`src/rtl/mgia_fetch_if.sv`:
```
// Bus bundle for the MGIA video fetch stage: Wishbone-style read master
// towards video RAM plus the MGIA_DAT/MGIA_ACK word handshake.
interface mgia_fetch_if #(
  parameter int unsigned ADDR_W = 23
);
  logic [ADDR_W-1:0] MEM_ADR_O;
  logic              MEM_CYC_O;
  logic              MEM_STB_O;
  logic [15:0]       MEM_DAT_I;
  logic              MEM_ACK_I;
  logic              MGIA_STB_I;
  logic [15:0]       MGIA_DAT_O;
  logic              MGIA_ACK_O;

  // Fetch stage side
  modport master (
    output MEM_ADR_O, MEM_CYC_O, MEM_STB_O,
    input  MEM_DAT_I, MEM_ACK_I,
    input  MGIA_STB_I,
    output MGIA_DAT_O, MGIA_ACK_O
  );

  // Memory / MGIA side
  modport slave (
    input  MEM_ADR_O, MEM_CYC_O, MEM_STB_O,
    output MEM_DAT_I, MEM_ACK_I,
    output MGIA_STB_I,
    input  MGIA_DAT_O, MGIA_ACK_O
  );
endinterface

```
`src/rtl/mgia_fetch.sv`:
```
// Video fetch stage: reads framebuffer words from video RAM into a prefetch
// FIFO and hands them to the MGIA shifter; restarts at BASE_ADDR each frame.
module mgia_fetch #(
  parameter int unsigned FIFO_DEPTH  = 16,
  parameter int unsigned ADDR_W      = 23,
  parameter int unsigned BASE_ADDR   = 0,
  parameter int unsigned FRAME_WORDS = 19200
) (
  input  logic          CLK_I_50MHZ,
  input  logic          RST_I_N,
  input  logic          FRAME_I,
  mgia_fetch_if.master  bus,
  output logic          UNDERRUN_O
);
  localparam int unsigned PTR_W = $clog2(FIFO_DEPTH);
  localparam int unsigned CNT_W = PTR_W + 1;
  localparam int unsigned WC_W  = $clog2(FRAME_WORDS + 1);

  typedef enum logic [1:0] {
    FETCH = 2'd0,
    DONE  = 2'd1,
    DRAIN = 2'd2
  } state_t;

  state_t            state_q, state_d;
  logic [ADDR_W-1:0] adr_q, adr_d;
  logic              stb_q, stb_d;
  logic [WC_W-1:0]   wc_q, wc_d;

  logic [15:0]       fifo_mem [FIFO_DEPTH];
  logic [PTR_W-1:0]  wp_q, rp_q;
  logic [CNT_W-1:0]  cnt_q, fill_d;
  logic              under_q;

  logic empty, full, pop, push, push_ok, flush, mem_ack;

  assign empty   = (cnt_q == '0);
  assign full    = (cnt_q == CNT_W'(FIFO_DEPTH));
  assign mem_ack = stb_q & bus.MEM_ACK_I;
  assign pop     = bus.MGIA_STB_I & ~empty & ~FRAME_I;

  assign bus.MEM_ADR_O  = adr_q;
  assign bus.MEM_CYC_O  = stb_q;
  assign bus.MEM_STB_O  = stb_q;
  assign bus.MGIA_ACK_O = pop;
  assign bus.MGIA_DAT_O = empty ? '0 : fifo_mem[rp_q];
  assign UNDERRUN_O     = under_q;

  // Next-state, bus strobe, address/word counter and FIFO push/flush decisions
  always_comb begin
    state_d = state_q;
    adr_d   = adr_q;
    stb_d   = stb_q;
    wc_d    = wc_q;
    push    = 1'b0;
    flush   = 1'b0;
    push_ok = 1'b0;
    fill_d  = cnt_q;
    case (state_q)
      FETCH: begin
        if (FRAME_I) begin
          flush = 1'b1;
          if (stb_q && !bus.MEM_ACK_I) begin
            // Read in flight: address must stay put until the slave answers.
            state_d = DRAIN;
            stb_d   = 1'b1;
          end else begin
            adr_d = ADDR_W'(BASE_ADDR);
            wc_d  = '0;
            stb_d = 1'b1;
          end
        end else begin
          if (mem_ack) begin
            push  = 1'b1;
            adr_d = adr_q + ADDR_W'(1);
            wc_d  = wc_q + WC_W'(1);
          end
          push_ok = push & (~full | pop);
          fill_d  = cnt_q + CNT_W'(push_ok) - CNT_W'(pop);
          if (wc_d == WC_W'(FRAME_WORDS)) begin
            state_d = DONE;
            stb_d   = 1'b0;
          end else begin
            stb_d = (fill_d < CNT_W'(FIFO_DEPTH));
          end
        end
      end
      DONE: begin
        stb_d = 1'b0;
        if (FRAME_I) begin
          flush   = 1'b1;
          adr_d   = ADDR_W'(BASE_ADDR);
          wc_d    = '0;
          state_d = FETCH;
          stb_d   = 1'b1;
        end
      end
      DRAIN: begin
        stb_d = 1'b1;
        if (bus.MEM_ACK_I) begin
          flush   = 1'b1;
          adr_d   = ADDR_W'(BASE_ADDR);
          wc_d    = '0;
          state_d = FETCH;
        end
      end
      default: begin
        state_d = FETCH;
        stb_d   = 1'b0;
      end
    endcase
    if (state_q != FETCH) begin
      fill_d = cnt_q - CNT_W'(pop);
    end
  end

  // FSM, bus master and FIFO pointer registers
  always_ff @(posedge CLK_I_50MHZ or negedge RST_I_N) begin
    if (!RST_I_N) begin
      state_q <= FETCH;
      adr_q   <= ADDR_W'(BASE_ADDR);
      stb_q   <= 1'b0;
      wc_q    <= '0;
      wp_q    <= '0;
      rp_q    <= '0;
      cnt_q   <= '0;
    end else begin
      state_q <= state_d;
      adr_q   <= adr_d;
      stb_q   <= stb_d;
      wc_q    <= wc_d;
      if (flush) begin
        wp_q  <= '0;
        rp_q  <= '0;
        cnt_q <= '0;
      end else begin
        if (push_ok) wp_q <= wp_q + PTR_W'(1);
        if (pop)     rp_q <= rp_q + PTR_W'(1);
        cnt_q <= fill_d;
      end
    end
  end

  // FIFO storage; contents are don't-care while the count says empty
  always_ff @(posedge CLK_I_50MHZ) begin
    if (push_ok && !flush) begin
      fifo_mem[wp_q] <= bus.MEM_DAT_I;
    end
  end

  // Sticky underrun flag; a frame pulse clears it even if MGIA asks that cycle
  always_ff @(posedge CLK_I_50MHZ or negedge RST_I_N) begin
    if (!RST_I_N) begin
      under_q <= 1'b0;
    end else if (FRAME_I) begin
      under_q <= 1'b0;
    end else if (bus.MGIA_STB_I && empty) begin
      under_q <= 1'b1;
    end
  end
endmodule

```
`src/flat_wrapper.sv`:
```
// flat-port wrapper written by rule: the top's interface ports become plain ports
module mgia_fetch_flat 
#(
  parameter int unsigned FIFO_DEPTH  = 16,
  parameter int unsigned ADDR_W      = 23,
  parameter int unsigned BASE_ADDR   = 0,
  parameter int unsigned FRAME_WORDS = 19200
)
  (CLK_I_50MHZ, RST_I_N, FRAME_I, UNDERRUN_O, bus_MEM_ADR_O, bus_MEM_CYC_O, bus_MEM_STB_O, bus_MEM_DAT_I, bus_MEM_ACK_I, bus_MGIA_STB_I, bus_MGIA_DAT_O, bus_MGIA_ACK_O);
  mgia_fetch_if #(.ADDR_W(ADDR_W)) bus_i ();
  input  logic CLK_I_50MHZ;
  input  logic RST_I_N;
  input  logic FRAME_I;
  output logic UNDERRUN_O;
  output wire logic [$bits(bus_i.MEM_ADR_O)-1:0] bus_MEM_ADR_O;
  output wire logic [$bits(bus_i.MEM_CYC_O)-1:0] bus_MEM_CYC_O;
  output wire logic [$bits(bus_i.MEM_STB_O)-1:0] bus_MEM_STB_O;
  input wire logic [$bits(bus_i.MEM_DAT_I)-1:0] bus_MEM_DAT_I;
  input wire logic [$bits(bus_i.MEM_ACK_I)-1:0] bus_MEM_ACK_I;
  input wire logic [$bits(bus_i.MGIA_STB_I)-1:0] bus_MGIA_STB_I;
  output wire logic [$bits(bus_i.MGIA_DAT_O)-1:0] bus_MGIA_DAT_O;
  output wire logic [$bits(bus_i.MGIA_ACK_O)-1:0] bus_MGIA_ACK_O;
  assign bus_MEM_ADR_O = bus_i.MEM_ADR_O;
  assign bus_MEM_CYC_O = bus_i.MEM_CYC_O;
  assign bus_MEM_STB_O = bus_i.MEM_STB_O;
  assign bus_i.MEM_DAT_I = bus_MEM_DAT_I;
  assign bus_i.MEM_ACK_I = bus_MEM_ACK_I;
  assign bus_i.MGIA_STB_I = bus_MGIA_STB_I;
  assign bus_MGIA_DAT_O = bus_i.MGIA_DAT_O;
  assign bus_MGIA_ACK_O = bus_i.MGIA_ACK_O;
  mgia_fetch #(.FIFO_DEPTH(FIFO_DEPTH), .ADDR_W(ADDR_W), .BASE_ADDR(BASE_ADDR), .FRAME_WORDS(FRAME_WORDS)) u_core (.CLK_I_50MHZ(CLK_I_50MHZ), .RST_I_N(RST_I_N), .FRAME_I(FRAME_I), .bus(bus_i), .UNDERRUN_O(UNDERRUN_O));
endmodule
```
`config.mk`:
```
export PLATFORM = ihp-sg13g2
export DESIGN_NAME = mgia_fetch_flat
export DESIGN_NICKNAME = d
export VERILOG_FILES = /design/src/rtl/mgia_fetch_if.sv /design/src/rtl/mgia_fetch.sv /design/src/flat_wrapper.sv
export SDC_FILE = /design/constraint.sdc
export NUM_CORES = 1
export LEC_CHECK = 0
export BUFFER_PORTS_ARGS = -buffer_cell sg13g2_buf_2
export CAP_MARGIN = 20
export CORE_UTILIZATION = 45
export CTS_CLUSTER_DIAMETER = 80
export DETAILED_ROUTE_END_ITERATION = 6
export GPL_TIMING_DRIVEN = 0
export PLACE_DENSITY = 0.63
export SLEW_MARGIN = 20
export SYNTH_ARGS = -nofsm -noshare
export SYNTH_HDL_FRONTEND = slang
export SYNTH_SLANG_ARGS = --single-unit
export TNS_END_PERCENT = 20
```
`constraint.sdc`:
```
create_clock -name CLK_I_50MHZ -period 1.9 [get_ports CLK_I_50MHZ]
set_input_delay 0.19 -clock CLK_I_50MHZ [delete_from_list [all_inputs] [get_ports CLK_I_50MHZ]]
set_output_delay 0.19 -clock CLK_I_50MHZ [all_outputs]
set_load 0.005 [all_outputs]
```
== After elaboration in Yosys (flattened, before gate mapping) ==
Memory sizes are Yosys's and may differ from the RTL's.
Cells that the tools add are included.

* Bits in registers: 55
* Memory bits (writable): 256
* Bits of input ports: 21
* Output and inout bits: 43
* Logic and storage cells: 98
* Memories kept: 1

* Add/sub/neg operators: 7
* $lt $le $gt $ge: 1
* Eq/ne operators: 11
* Mux-type cells: 44
* Bitwise operators: 8
* Reductions and logical operators: 18

{| class="wikitable"
|+ Memory list
! name !! words !! bits a word !! read ports !! clocked after memory_dff !! wr ports !! RTL line !! text
|-
| u_core.fifo_mem || 16 || 16 || 1 || 0 || 1 || mgia_fetch.sv:30 || <nowiki>logic [15:0] fifo_mem [FIFO_DEPTH];</nowiki>
|}

{| class="wikitable"
|+ Operator list
! operator !! count
|-
| $mux W23 || 5
|-
| $mux W15 || 7
|-
| $pmux W23 S3 || 1
|-
| $pmux W15 S3 || 1
|-
| $add A23 B1 Y23 const B || 1
|-
| $mux W5 || 4
|-
| $mux W16 || 1
|-
| $mux W4 || 4
|-
| $add A15 B1 Y15 const B || 1
|-
| $eq A15 B15 Y1 const B || 1
|-
| $mux W1 || 13
|-
| $mux W2 || 5
|-
| $sub A5 B1 Y5 || 2
|-
| $ne A3 B2 Y1 const B || 3
|-
| $add A4 B1 Y4 const B || 2
|-
| $reduce_and A4 Y1 || 2
|-
| $reduce_bool A2 Y1 || 4
|-
| $pmux W2 S3 || 1
|-
| $reduce_bool A3 Y1 || 2
|-
| $add A5 B1 Y5 || 1
|-
| $eq A5 B5 Y1 const B || 1
|-
| $logic_not A5 Y1 || 1
|-
| $lt A5 B5 Y1 const B || 1
|-
| $reduce_and A5 Y1 || 1
|-
| 15 further kinds || 24
|}

== Logic depth before layout (Yosys ltp) ==
Gate-level depths: netlist (run 1).

* Word-level depth: 12
* Gate-level depth with buffers: 10
* Gate-level depth less buffers: 5

== Least setup slack after synthesis (run 1) ==
No wires, ideal clock.

* Path type: input -> register
* Start point: in FRAME_I
* End point: mem u_core.fifo_mem[15][10]
* Library setup time: 0.122 ns
* Data arrival time: 1.256 ns
* Required time: 1.778 ns
* Setup slack: 0.522 ns
* Stages on the path: 10
* Path buffers: 5
* Cells stage by stage: buf_8 -> nor2_2 -> and3_1 -> buf_2 -> nand4_1 -> buf_8 -> nor3_2 -> buf_4 -> buf_8 -> mux2_1

* Cells in the longest elaborated chain, start to end: 9
* Elaborated cells on any way between the ends: 12
* Those cells by class: mux: 6; bitwise: 4; reduce/logical: 2

{| class="wikitable"
|+ RTL lines
! item !! RTL line !! text
|-
| start, declared || flat_wrapper.sv:13 || <nowiki>input logic FRAME_I;</nowiki>
|-
| $not A1 Y1 || mgia_fetch.sv:40 || <nowiki>assign pop = bus.MGIA_STB_I & ~empty & ~FRAME_I;</nowiki>
|-
| $and A1 B1 Y1 || mgia_fetch.sv:40 ||
|-
| $or A1 B1 Y1 || mgia_fetch.sv:78 || <nowiki>push_ok = push & (~full | pop);</nowiki>
|-
| $and A1 B1 Y1 || mgia_fetch.sv:78 ||
|-
| $mux W1 || mgia_fetch.sv:61 || <nowiki>if (FRAME_I) begin</nowiki>
|-
| $mux W1 || mgia_fetch.sv:59 || <nowiki>case (state_q)</nowiki>
|-
| $logic_and A1 B1 Y1 * || mgia_fetch.sv:146 || <nowiki>if (push_ok && !flush) begin</nowiki>
|-
| $mux W1 * || mgia_fetch.sv:146 ||
|-
| $mux W1 (not written as such) * || mgia_fetch.sv:147 || <nowiki>fifo_mem[wp_q] <= bus.MEM_DAT_I;</nowiki>
|-
| end, declared || mgia_fetch.sv:30 ||
|}

Every way passes the cells marked *; elsewhere a longest branch is shown, timed or not.

== Worst setup path in the final report (run 1) ==
* Start point: reg u_core.cnt_q[0]
* End point: out bus_MGIA_DAT_O[7]

* Cells in the longest elaborated chain, start to end: 2

{| class="wikitable"
|+ RTL lines
! item !! RTL line !! text
|-
| start, declared || mgia_fetch.sv:32 || <nowiki>logic [CNT_W-1:0] cnt_q, fill_d;</nowiki>
|-
| start signal, assigned || mgia_fetch.sv:139 || <nowiki>cnt_q <= fill_d;</nowiki>
|-
| $logic_not A5 Y1 || mgia_fetch.sv:37 || <nowiki>assign empty = (cnt_q == '0);</nowiki>
|-
| $mux W16 || mgia_fetch.sv:46 || <nowiki>assign bus.MGIA_DAT_O = empty ? '0 : fifo_mem[rp_q];</nowiki>
|-
| end, declared || flat_wrapper.sv:21 || <nowiki>output wire logic [$bits(bus_i.MGIA_DAT_O)-1:0] bus_MGIA_DAT_O;</nowiki>
|}

No other way between the ends.

==> impl_metrics.env, run 1 <==
export IMPL_gp_congestion=0.468
export IMPL_maxCapViolCount=0
export IMPL_syn_avg_cell_area_um2=23.9
export IMPL_r2r_end="u_core.fifo_mem[7][12]$_DFFE_PP_"
export IMPL_overflow=0
export IMPL_crit_path_start_kind="flip-flop"
export IMPL_setup_viol=0
export IMPL_post_place_ws_ns=-0.288
export IMPL_fillers=3151
export IMPL_antenna_found_initial=0
export IMPL_vias_per_cell=6.11
export IMPL_tapCellCount=0
export IMPL_final_nets=1621
export IMPL_syn_instance_count=1158
export IMPL_drt_iter0_markers=449
export IMPL_hold_viol=0
export IMPL_metal2_length_mm=28.8
export IMPL_drt_first_pass_iters=4
export IMPL_syn_area_um2=27600
export IMPL_cts_tree="built"
export IMPL_track_usage=0.0868
export IMPL_drcViolationCount=0
export IMPL_grt_pass1_vias=10600
export IMPL_relSlewSlack=0.851
export IMPL_grt_pass1_wl_mm=79.3
export IMPL_drv_slew=0
export IMPL_finalCritPeriodShare=0.965
export IMPL_multi_input_area_um2=10900
export IMPL_fp_dieW_um=283
export IMPL_worst_pin_slew_ns=0.374
export IMPL_status="complete, no violations"
export IMPL_critPathKind="reg2out"
export IMPL_min_path_type="in2reg"
export IMPL_endpoint="bus_MGIA_DAT_O[7]"
export IMPL_drtAntennaViolNets=0
export IMPL_grt_max_degree=9
export IMPL_synth_flop_cell="dfrbpq_1"
export IMPL_cpPeakStageDelay_ns=0.18
export IMPL_cp_end_kind="output pin"
export IMPL_final_cell_count_no_fill=1602
export IMPL_vias=9791
export IMPL_pin_count=64
export IMPL_dpl_cell_count=1538
export IMPL_cts_max_path_buffers=3
export IMPL_ys_seq_area_frac=0.552
export IMPL_dr_wl_metal3_mm=23.4
export IMPL_fin_area_um2=33000
export IMPL_die_area_um2=80000
export IMPL_cts_root_buf="buf_8"
export IMPL_ys_seq_elements=311
export IMPL_postPlaceCellArea_um2=30500
export IMPL_ys_warn_count=1
export IMPL_cts_buffers_inserted=49
export IMPL_highest_layer="Metal4"
export IMPL_die_h_um=283
export IMPL_drive_above_1_share=0.134
export IMPL_power_density_nw_per_um2=511
export IMPL_fin_skew_ns=0.00537
export IMPL_synth_distinct_cells=36
export IMPL_worst_slack_ns=0.0668
export IMPL_critPathSlowestCell="dfrbpq_1"
export IMPL_ir_worst_vdd_v=0.00992
export IMPL_r2r_start="u_core.cnt_q[0]$_DFF_PN0_"
export IMPL_diodes=0
export IMPL_regArea_um2=15200
export IMPL_rr_worst_depth=12
export IMPL_port_buffer_count=46
export IMPL_design_core_area_um2=60700
export IMPL_start_util=0.455
export IMPL_fin_util=0.544
export IMPL_wirelength_mm=53.5
export IMPL_syn2layout_area_growth_pct=19.6
export IMPL_routed_wl_metal4_mm=1.33
export IMPL_cp_arrival_ns=1.64
export IMPL_fin_crit_ns=1.83
export IMPL_drv_fanout=0
export IMPL_dpl_hpwl_mm=41.4
export IMPL_avgRoutedWirePerCell_um=33.4
export IMPL_crit_start="u_core.cnt_q[0]$_DFF_PN0_"
export IMPL_core_rowCount=65
export IMPL_cp_max_fo=8
export IMPL_clock_sinks=311
export IMPL_rsz0062_at_grt="yes"
export IMPL_whs_ns=0.0588
export IMPL_critPathRequiredTime_ns=1.71
export IMPL_max_freq_mhz=545
export IMPL_r2r_slack_ns=0.09
export IMPL_leakage_uw=1.95
export IMPL_path_cells="buf_8 > buf_4 > nor4_2 > and2_2 > or2_2 > buf_2 > buf_4 > o21ai_1 > buf_2"
export IMPL_htreeDepth=3
export IMPL_insertion_delay_ns=0.31
export IMPL_clk_pin_slew_ns=0.03
[metrics by stage]
step | total power (uW) | setup TNS (ns)
floorplan | 10900 | 0
global placement | 11400 | 0
detailed placement | 11500 | -24.18
CTS | 16900 | 0
global route | 17300 | -0.0900
finish | 16900 | 0
[synthesized netlist by cell type (16+ instances only)]
master | count | share of area
nor3_1 | 16 | 0.0053
nand3_1 | 28 | 0.0092
o21ai_1 | 52 | 0.017
buf_2 | 22 | 0.0072
mux2_1 | 275 | 0.18
nor2b_1 | 21 | 0.0069
nand2_1 | 48 | 0.013
dfrbpq_1 | 311 | 0.55
buf_4 | 17 | 0.0089
buf_1 | 78 | 0.020
nor2_1 | 37 | 0.0097
mux4_1 | 64 | 0.088
a21oi_1 | 44 | 0.014
[state kept, by name, indices dropped and copies added, names as in the netlist]
name,cells
u_core.cnt_q,5
u_core.fifo_mem,256
u_core.bus.MEM_CYC_O,1
u_core.rp_q,4
u_core.state_q,2
u_core.wp_q,4
u_core.UNDERRUN_O,1
u_core.wc_q,15
u_core.bus.MEM_ADR_O,23
[timing repair]
action | 4_1_cts | 5_1_grt
endpoints found under the setup margin | 143 | 136
endpoints found under the hold margin | 1 | 0
hold buffers | 1 | 0
gates resized for setup | 66 | 29
pin swaps | 8 | 4
cloned | 0 | 0
setup buffers | 10 | 3
[layout by cell type, fill, tap and decap left out, types with 6 or more instances in the layout]
cell type  instances
dfrbpq_1         311
mux2_1           275
tiehi            256
buf_1            118
buf_2             85
mux4_1            64
o21ai_1           52
nand2_1           48
a21oi_1           44
buf_16            41
buf_8             37
nor2_1            37
buf_4             36
nand3_1           28
nor2b_1           20
inv_1             17
nor3_1            16
a21o_1            14
nand4_1           12
xnor2_1           11
nor4_1             9
and2_1             9
a22oi_1            9
nor4_2             6
[how the worst min path moves through the flow]
stage / start / to / slack, ns / cells past startpoint
after detailed placement: u_core.UNDERRUN_O$_DFFE_PN0P_ / u_core.UNDERRUN_O$_DFFE_PN0P_ / 0.27 / 2
after global placement: u_core.UNDERRUN_O$_DFFE_PN0P_ / u_core.UNDERRUN_O$_DFFE_PN0P_ / 0.27 / 2
final: bus_MEM_ACK_I / u_core.state_q[1]$_DFFE_PN0P_ / 0.06 / 2
after floorplan: bus_MEM_ACK_I / u_core.state_q[1]$_DFFE_PN0P_ / 0.25 / 1
after global routing: bus_MEM_ACK_I / u_core.state_q[1]$_DFFE_PN0P_ / 0.03 / 2
after CTS: bus_MEM_ACK_I / u_core.state_q[1]$_DFFE_PN0P_ / 0.03 / 2
[critical path, delay by kind of cell (launching register included)]
| family | cells | cell delay (ns) |
|---|---|---|
| buffers and inverters | 5 | 0.53 |
| AND/OR/NAND/NOR | 3 | 0.46 |
| flip-flops | 1 | 0.18 |
| AO/OA/AOI/OAI | 1 | 0.16 |
[cells by family (layout without fill, tap and decap cells)]
| kind of cell | count (synthesis) | count (layout) | share of synthesized area |
|---|---|---|---|
| other | 1 | 256 | 0.000263 |
| DFF | 311 | 311 | 0.552 |
| muxes | 339 | 339 | 0.269 |
| buffers and inverters | 147 | 336 | 0.0524 |
| and+or+nand+nor | 221 | 221 | 0.0748 |
| xor gates and xnor gates | 16 | 16 | 0.00841 |
| AOI/OAI and AO/OA | 123 | 123 | 0.0436 |
[layer usage]
metal	vias up	global-route usage
Metal3	131	0.139
Metal2	4540	0.214
Metal1	5120	-
Metal4	0	0.00231
Metal5	-	0
[layout make-up]
cell class | count | area share
Timing Repair Buffer | 139 | 0.0423
Tie cell | 256 | 0.0562
Sequential cell | 311 | 0.461
Multi-Input combinational cell | 699 | 0.331
Clock inverter | 3 | 0.000549
Inverter | 15 | 0.00247
Buffer | 129 | 0.0433
Clock buffer | 50 | 0.0627
[where the power goes]
part | internal, uW | total [uW] | switching (uW)
combinational | 1170 | 2050 | 874
clock | 3480 | 5410 | 1930
sequential | 9320 | 9440 | 120
total | 14000 | 16900 | 2920
(Power assumes the default switching activity.)
==> run 2, diff against run 1 <==
--- a/config.mk
+++ b/config.mk
@@ -10,8 +10,7 @@
 export CORE_UTILIZATION = 45
 export CTS_CLUSTER_DIAMETER = 80
 export DETAILED_ROUTE_END_ITERATION = 6
-export GPL_TIMING_DRIVEN = 0
-export PLACE_DENSITY = 0.63
+export PLACE_DENSITY = 0.7
 export SLEW_MARGIN = 20
 export SYNTH_ARGS = -nofsm -noshare
 export SYNTH_HDL_FRONTEND = slang
==> run 2 against run 1 <==
Fmax up 5.0%; clock skew is 0.0051 ns higher; first-iteration DRC count up 9.1%; design area shrank 2.9%; sequential power is essentially flat; global-route usage is 1.3 points lower; largest power group unchanged.
==> impl_metrics.env, run 2 (synthesis results as in run 1) <==
export IMPL_ir_worst_vdd_v=0.00653
export IMPL_max_freq_mhz=573
export IMPL_grt_pass1_wl_mm=70.7
export IMPL_cp_max_fo=8
export IMPL_insertion_delay_ns=0.31
export IMPL_combPwrFrac=0.110
export IMPL_drt_iter0_markers=490
export IMPL_leakage_uw=2.00
export IMPL_syn2layout_area_growth_pct=16.1
export IMPL_antenna_found_initial=0
export IMPL_tapCellCount=0
export IMPL_p_switching_uw=2780
export IMPL_final_common_cell="dfrbpq_1"
export IMPL_drv_slew=0
export IMPL_die_h_um=283
export IMPL_status="complete, no violations"
export IMPL_post_cts_resized=3
export IMPL_pin_count=64
export IMPL_min_path_type="in2reg"
export IMPL_dpl_hpwl_mm=33.8
export IMPL_htreeDepth=3
export IMPL_diodes=0
export IMPL_design_core_area_um2=60700
export IMPL_drcViolationCount=0
export IMPL_power_density_nw_per_um2=520
export IMPL_clk_pin_slew_ns=0.03
export IMPL_final_nets=1563
export IMPL_grt_pass1_vias=10100
export IMPL_start_util=0.455
export IMPL_finalCritPeriodShare=0.919
export IMPL_gp_congestion=0.475
export IMPL_worst_pin_slew_ns=0.409
export IMPL_drv_fanout=0
export IMPL_clock_sinks=311
export IMPL_drt_first_pass_iters=4
export IMPL_die_area_um2=80000
export IMPL_critPathKind="reg2out"
export IMPL_cts_tree="built"
export IMPL_final_cell_mix="dfrbpq_1 (309), mux2_1 (275), tiehi (256)"
export IMPL_core_rowCount=65
export IMPL_vias=9321
export IMPL_pwr_share_clk=0.324
export IMPL_critPathRequiredTime_ns=1.71
export IMPL_ctsHoldBuffers=0
export IMPL_relSlewSlack=0.837
export IMPL_maxCapViolCount=0
export IMPL_grt_max_degree=9
export IMPL_switching_share=0.167
export IMPL_largest_reg_flops=256
export IMPL_p_seq_frac=0.567
export IMPL_vias_per_cell=6.04
export IMPL_fin_area_um2=32100
export IMPL_postPlaceCellArea_um2=30000
export IMPL_largest_register="u_core.fifo_mem"
export IMPL_worst_slack_ns=0.155
export IMPL_drive_above_1_share=0.109
export IMPL_whs_ns=0.0527
export IMPL_port_buffer_count=63
export IMPL_hold_viol=0
export IMPL_fin_crit_ns=1.75
export IMPL_crit_path_start_kind="flip-flop"
export IMPL_cp_arrival_ns=1.56
export IMPL_drtAntennaViolNets=0
export IMPL_setup_viol=0
export IMPL_fin_skew_ns=0.0105
export IMPL_cts_buffers_inserted=49
export IMPL_setup_tns_final_ns=0
export IMPL_track_usage=0.0739
export IMPL_fp_dieW_um=283
export IMPL_cp_end_kind="output pin"
export IMPL_cts_max_path_buffers=3
export IMPL_rsz0062_at_grt="no"
export IMPL_cts_root_buf="buf_8"
export IMPL_wirelength_mm=45.2
export IMPL_avgRoutedWirePerCell_um=29.3
export IMPL_fillers=3148
export IMPL_overflow=0
export IMPL_postCtsSetupBuffers=0
export IMPL_post_place_ws_ns=0.126
export IMPL_intPower_uw=13900
## run 2: power by group through the flow
stage,Combinational [uW],Sequential [uW],Clock (uW)
3_5_place_dp,1820,9530,0
5_1_grt,1980,9480,5670
6_report,1830,9450,5390
3_3_place_gp,1810,9520,0
2_1_floorplan,1420,9460,0
4_1_cts,1830,9460,5440
## run 2: final cells by class
type	instances	area, um2	share of cell area
timing repair buffer	210	1870	0.0584
sequential	311	15200	0.475
inverter	15	81.6	0.00255
multi-input combinational	699	10900	0.341
clock inverter	3	18.1	0.000566
clock buffer	50	2070	0.0646
tie	256	1860	0.0579
## run 2: path summary, 6_finish.rpt
path | startpoint | endpoint | slack [ns] | depth (start not counted)
worst max-delay path | u_core.rp_q[0]$_DFFE_PN0P_ | bus_MGIA_DAT_O[7] | 0.15 | 7
worst min-delay path | FRAME_I | u_core.UNDERRUN_O$_DFFE_PN0P_ | 0.05 | 2
worst max register to register | u_core.state_q[1]$_DFFE_PN0P_ | u_core.fifo_mem[3][11]$_DFFE_PP_ | 0.22 | 6
worst min register to register | u_core.UNDERRUN_O$_DFFE_PN0P_ | u_core.UNDERRUN_O$_DFFE_PN0P_ | 0.28 | 2
max in group asynchronous | RST_I_N | u_core.wc_q[12]$_DFFE_PN0P_ | 1.28 | 3
min in group asynchronous | RST_I_N | u_core.bus.MEM_ADR_O[20]$_DFFE_PN0P_ | 0.07 | 1
## run 2: per-stage QoR
step           cells  total power (uW)   util
6_report        1544             16700  0.528
5_1_grt         1544             17100  0.528
4_1_cts         1544             16700  0.528
3_5_place_dp    1491             11400  0.493
3_3_place_gp    1491             11300  0.493
2_1_floorplan   1413             10900      -
## run 2: metal layers
metal   wire length, um  GRT usage
Metal2            25100      0.185
Metal3            19700      0.117
Metal4              387   0.000592
Metal5                0          0
## run 2: critical path, cell delays in order, from the launching register on
cell	delay, ns
dfrbpq_2	0.23
buf_4	0.17
buf_4	0.19
mux4_1	0.25
nor2b_1	0.07
a21oi_1	0.11
o21ai_1	0.12
buf_2	0.11
==> run 3, diff against run 2 <==
--- a/config.mk
+++ b/config.mk
@@ -10,7 +10,7 @@
 export CORE_UTILIZATION = 45
 export CTS_CLUSTER_DIAMETER = 80
 export DETAILED_ROUTE_END_ITERATION = 6
-export PLACE_DENSITY = 0.7
+export PLACE_DENSITY = 0.65
 export SLEW_MARGIN = 20
 export SYNTH_ARGS = -nofsm -noshare
 export SYNTH_HDL_FRONTEND = slang
==> run 3 against run 2 <==
Combinational power barely moved; die area stayed put; global-route usage grew 0.14 points; routed wire length up 1.4%; clock power about the same; clock skew down 0.0029 ns; total power is 0.12% lower; non-clock buffer count up 8; final cell count up 0.39%; largest cell class unchanged.
==> impl_metrics.env, run 3 (synthesis results as in run 1) <==
export IMPL_cp_end_kind="output pin"
export IMPL_grt_pass1_vias=10100
export IMPL_relSlewSlack=0.823
export IMPL_drt_first_pass_iters=6
export IMPL_hold_viol=0
export IMPL_start_util=0.455
export IMPL_maxCapViolCount=0
export IMPL_insertion_delay_ns=0.31
export IMPL_routed_wl_metal4_um=494
export IMPL_vias_per_cell=5.97
export IMPL_setup_viol=0
export IMPL_clk_pin_slew_ns=0.03
export IMPL_overflow=0
export IMPL_power_density_nw_per_um2=517
export IMPL_gp_congestion=0.475
export IMPL_dr_wl_metal3_mm=19.6
export IMPL_die_h_um=283
export IMPL_vias=9248
export IMPL_crit_path_start_kind="flip-flop"
export IMPL_critPathKind="reg2out"
export IMPL_setup_tns_final_ns=0
export IMPL_cts_root_buf="buf_8"
export IMPL_max_freq_mhz=576
export IMPL_antenna_found_initial=0
export IMPL_worst_pin_slew_ns=0.444
export IMPL_critPathRequiredTime_ns=1.71
export IMPL_ir_worst_vdd_v=0.00689
export IMPL_cp_arrival_ns=1.55
export IMPL_fin_crit_ns=1.74
export IMPL_dpl_hpwl_mm=33.9
export IMPL_grt_max_degree=9
export IMPL_drcViolationCount=0
export IMPL_htreeDepth=3
export IMPL_largest_register="u_core.fifo_mem"
export IMPL_tapCellCount=0
export IMPL_grt_pass1_wl_mm=71.5
export IMPL_finalCritPeriodShare=0.914
export IMPL_min_path_type="in2reg"
export IMPL_fp_dieW_um=283
export IMPL_metal2_length_mm=25.7
export IMPL_whs_ns=0.0582
export IMPL_port_buffer_count=63
export IMPL_drv_slew=0
export IMPL_final_nets=1571
export IMPL_rsz0062_at_grt="no"
export IMPL_fin_skew_ns=0.00752
export IMPL_core_rowCount=65
export IMPL_syn2layout_area_growth_pct=16.6
export IMPL_largest_reg_flops=256
export IMPL_status="complete, no violations"
export IMPL_postPlaceCellArea_um2=30100
export IMPL_design_core_area_um2=60700
export IMPL_drtAntennaViolNets=0
export IMPL_cp_max_fo=8
export IMPL_drv_fanout=0
export IMPL_avgRoutedWirePerCell_um=29.6
export IMPL_die_area_um2=80000
export IMPL_final_common_cell="dfrbpq_1"
export IMPL_wirelength_mm=45.9
export IMPL_pin_count=64
export IMPL_cts_tree="built"
export IMPL_fin_util=0.530
export IMPL_totalPowerFinal_uw=16700
export IMPL_clock_sinks=311
export IMPL_ctsHoldBuffers=0
export IMPL_cts_max_path_buffers=3
export IMPL_cts_buffers_inserted=49
export IMPL_final_cell_mix="dfrbpq_1 (309), mux2_1 (275), tiehi (256)"
export IMPL_leakage_uw=1.98
export IMPL_track_usage=0.0753
export IMPL_drt_iter0_markers=384
export IMPL_fin_area_um2=32200
export IMPL_fillers=3206
export IMPL_diodes=0
export IMPL_drive_above_1_share=0.111
==> run 3: final cells by class <==
| class | instances | area [um2] | share of cell area |
|---|---|---|---|
| Timing Repair Buffer | 218 | 2000 | 0.0620 |
| Sequential cell | 311 | 15200 | 0.473 |
| Inverter | 15 | 81.6 | 0.00254 |
| Clock buffer | 50 | 2070 | 0.0644 |
| Clock inverter | 1 | 10.9 | 0.000338 |
| Multi-Input combinational cell | 699 | 10900 | 0.340 |
| Tie cell | 256 | 1860 | 0.0577 |
==> run 3: worst max-delay path, cell delays in order (launching register included) <==
cell      delay, ns
dfrbpq_1       0.29
buf_2          0.21
buf_4          0.17
mux4_1         0.15
mux2_1         0.16
nand2_1        0.06
o21ai_1        0.09
buf_2          0.10
==> run 3: power breakdown <==
group / internal (uW) / switching [uW]
logic: 1110 / 730
clock network: 3480 / 1890
registers: 9320 / 136
==> run 3: path summary, 6_finish.rpt <==
check / from / end / slack [ns] / cells after the start
hold reg to reg: u_core.UNDERRUN_O$_DFFE_PN0P_ / u_core.UNDERRUN_O$_DFFE_PN0P_ / 0.30 / 2
max in group asynchronous: RST_I_N / u_core.bus.MEM_ADR_O[3]$_DFFE_PN0P_ / 1.25 / 3
hold / removal: bus_MEM_ACK_I / u_core.state_q[1]$_DFFE_PN0P_ / 0.06 / 2
setup reg to reg: u_core.cnt_q[3]$_DFF_PN0_ / u_core.fifo_mem[15][12]$_DFFE_PP_ / 0.20 / 7
setup / recovery: u_core.rp_q[1]$_DFFE_PN0P_ / bus_MGIA_DAT_O[11] / 0.16 / 7
min in group asynchronous: RST_I_N / u_core.wc_q[12]$_DFFE_PN0P_ / 0.14 / 1
==> run 3: stage by stage <==
step | setup slack (ns) | instances
finish | 0.163 | 1550
detailed placement | 0.123 | 1495
floorplan | 0.522 | 1413
global placement | 0.149 | 1495
CTS | 0.0527 | 1546
global route | 0.0241 | 1550
==> run 3: what timing repair did <==
action	in CTS	in global routing
setup endpoints to repair	9	5
resized for setup	3	4
setup buffers	0	4
pin swaps	0	2
==> run 3: metal layers <==
layer | vias up | global-route usage | share of wire
Metal2 | 4157 | 0.190 | 0.56
Metal5 | - | 0 | 0
Metal1 | 5008 | - | -
Metal3 | 83 | 0.118 | 0.43
Metal4 | 0 | 0 | 0.011
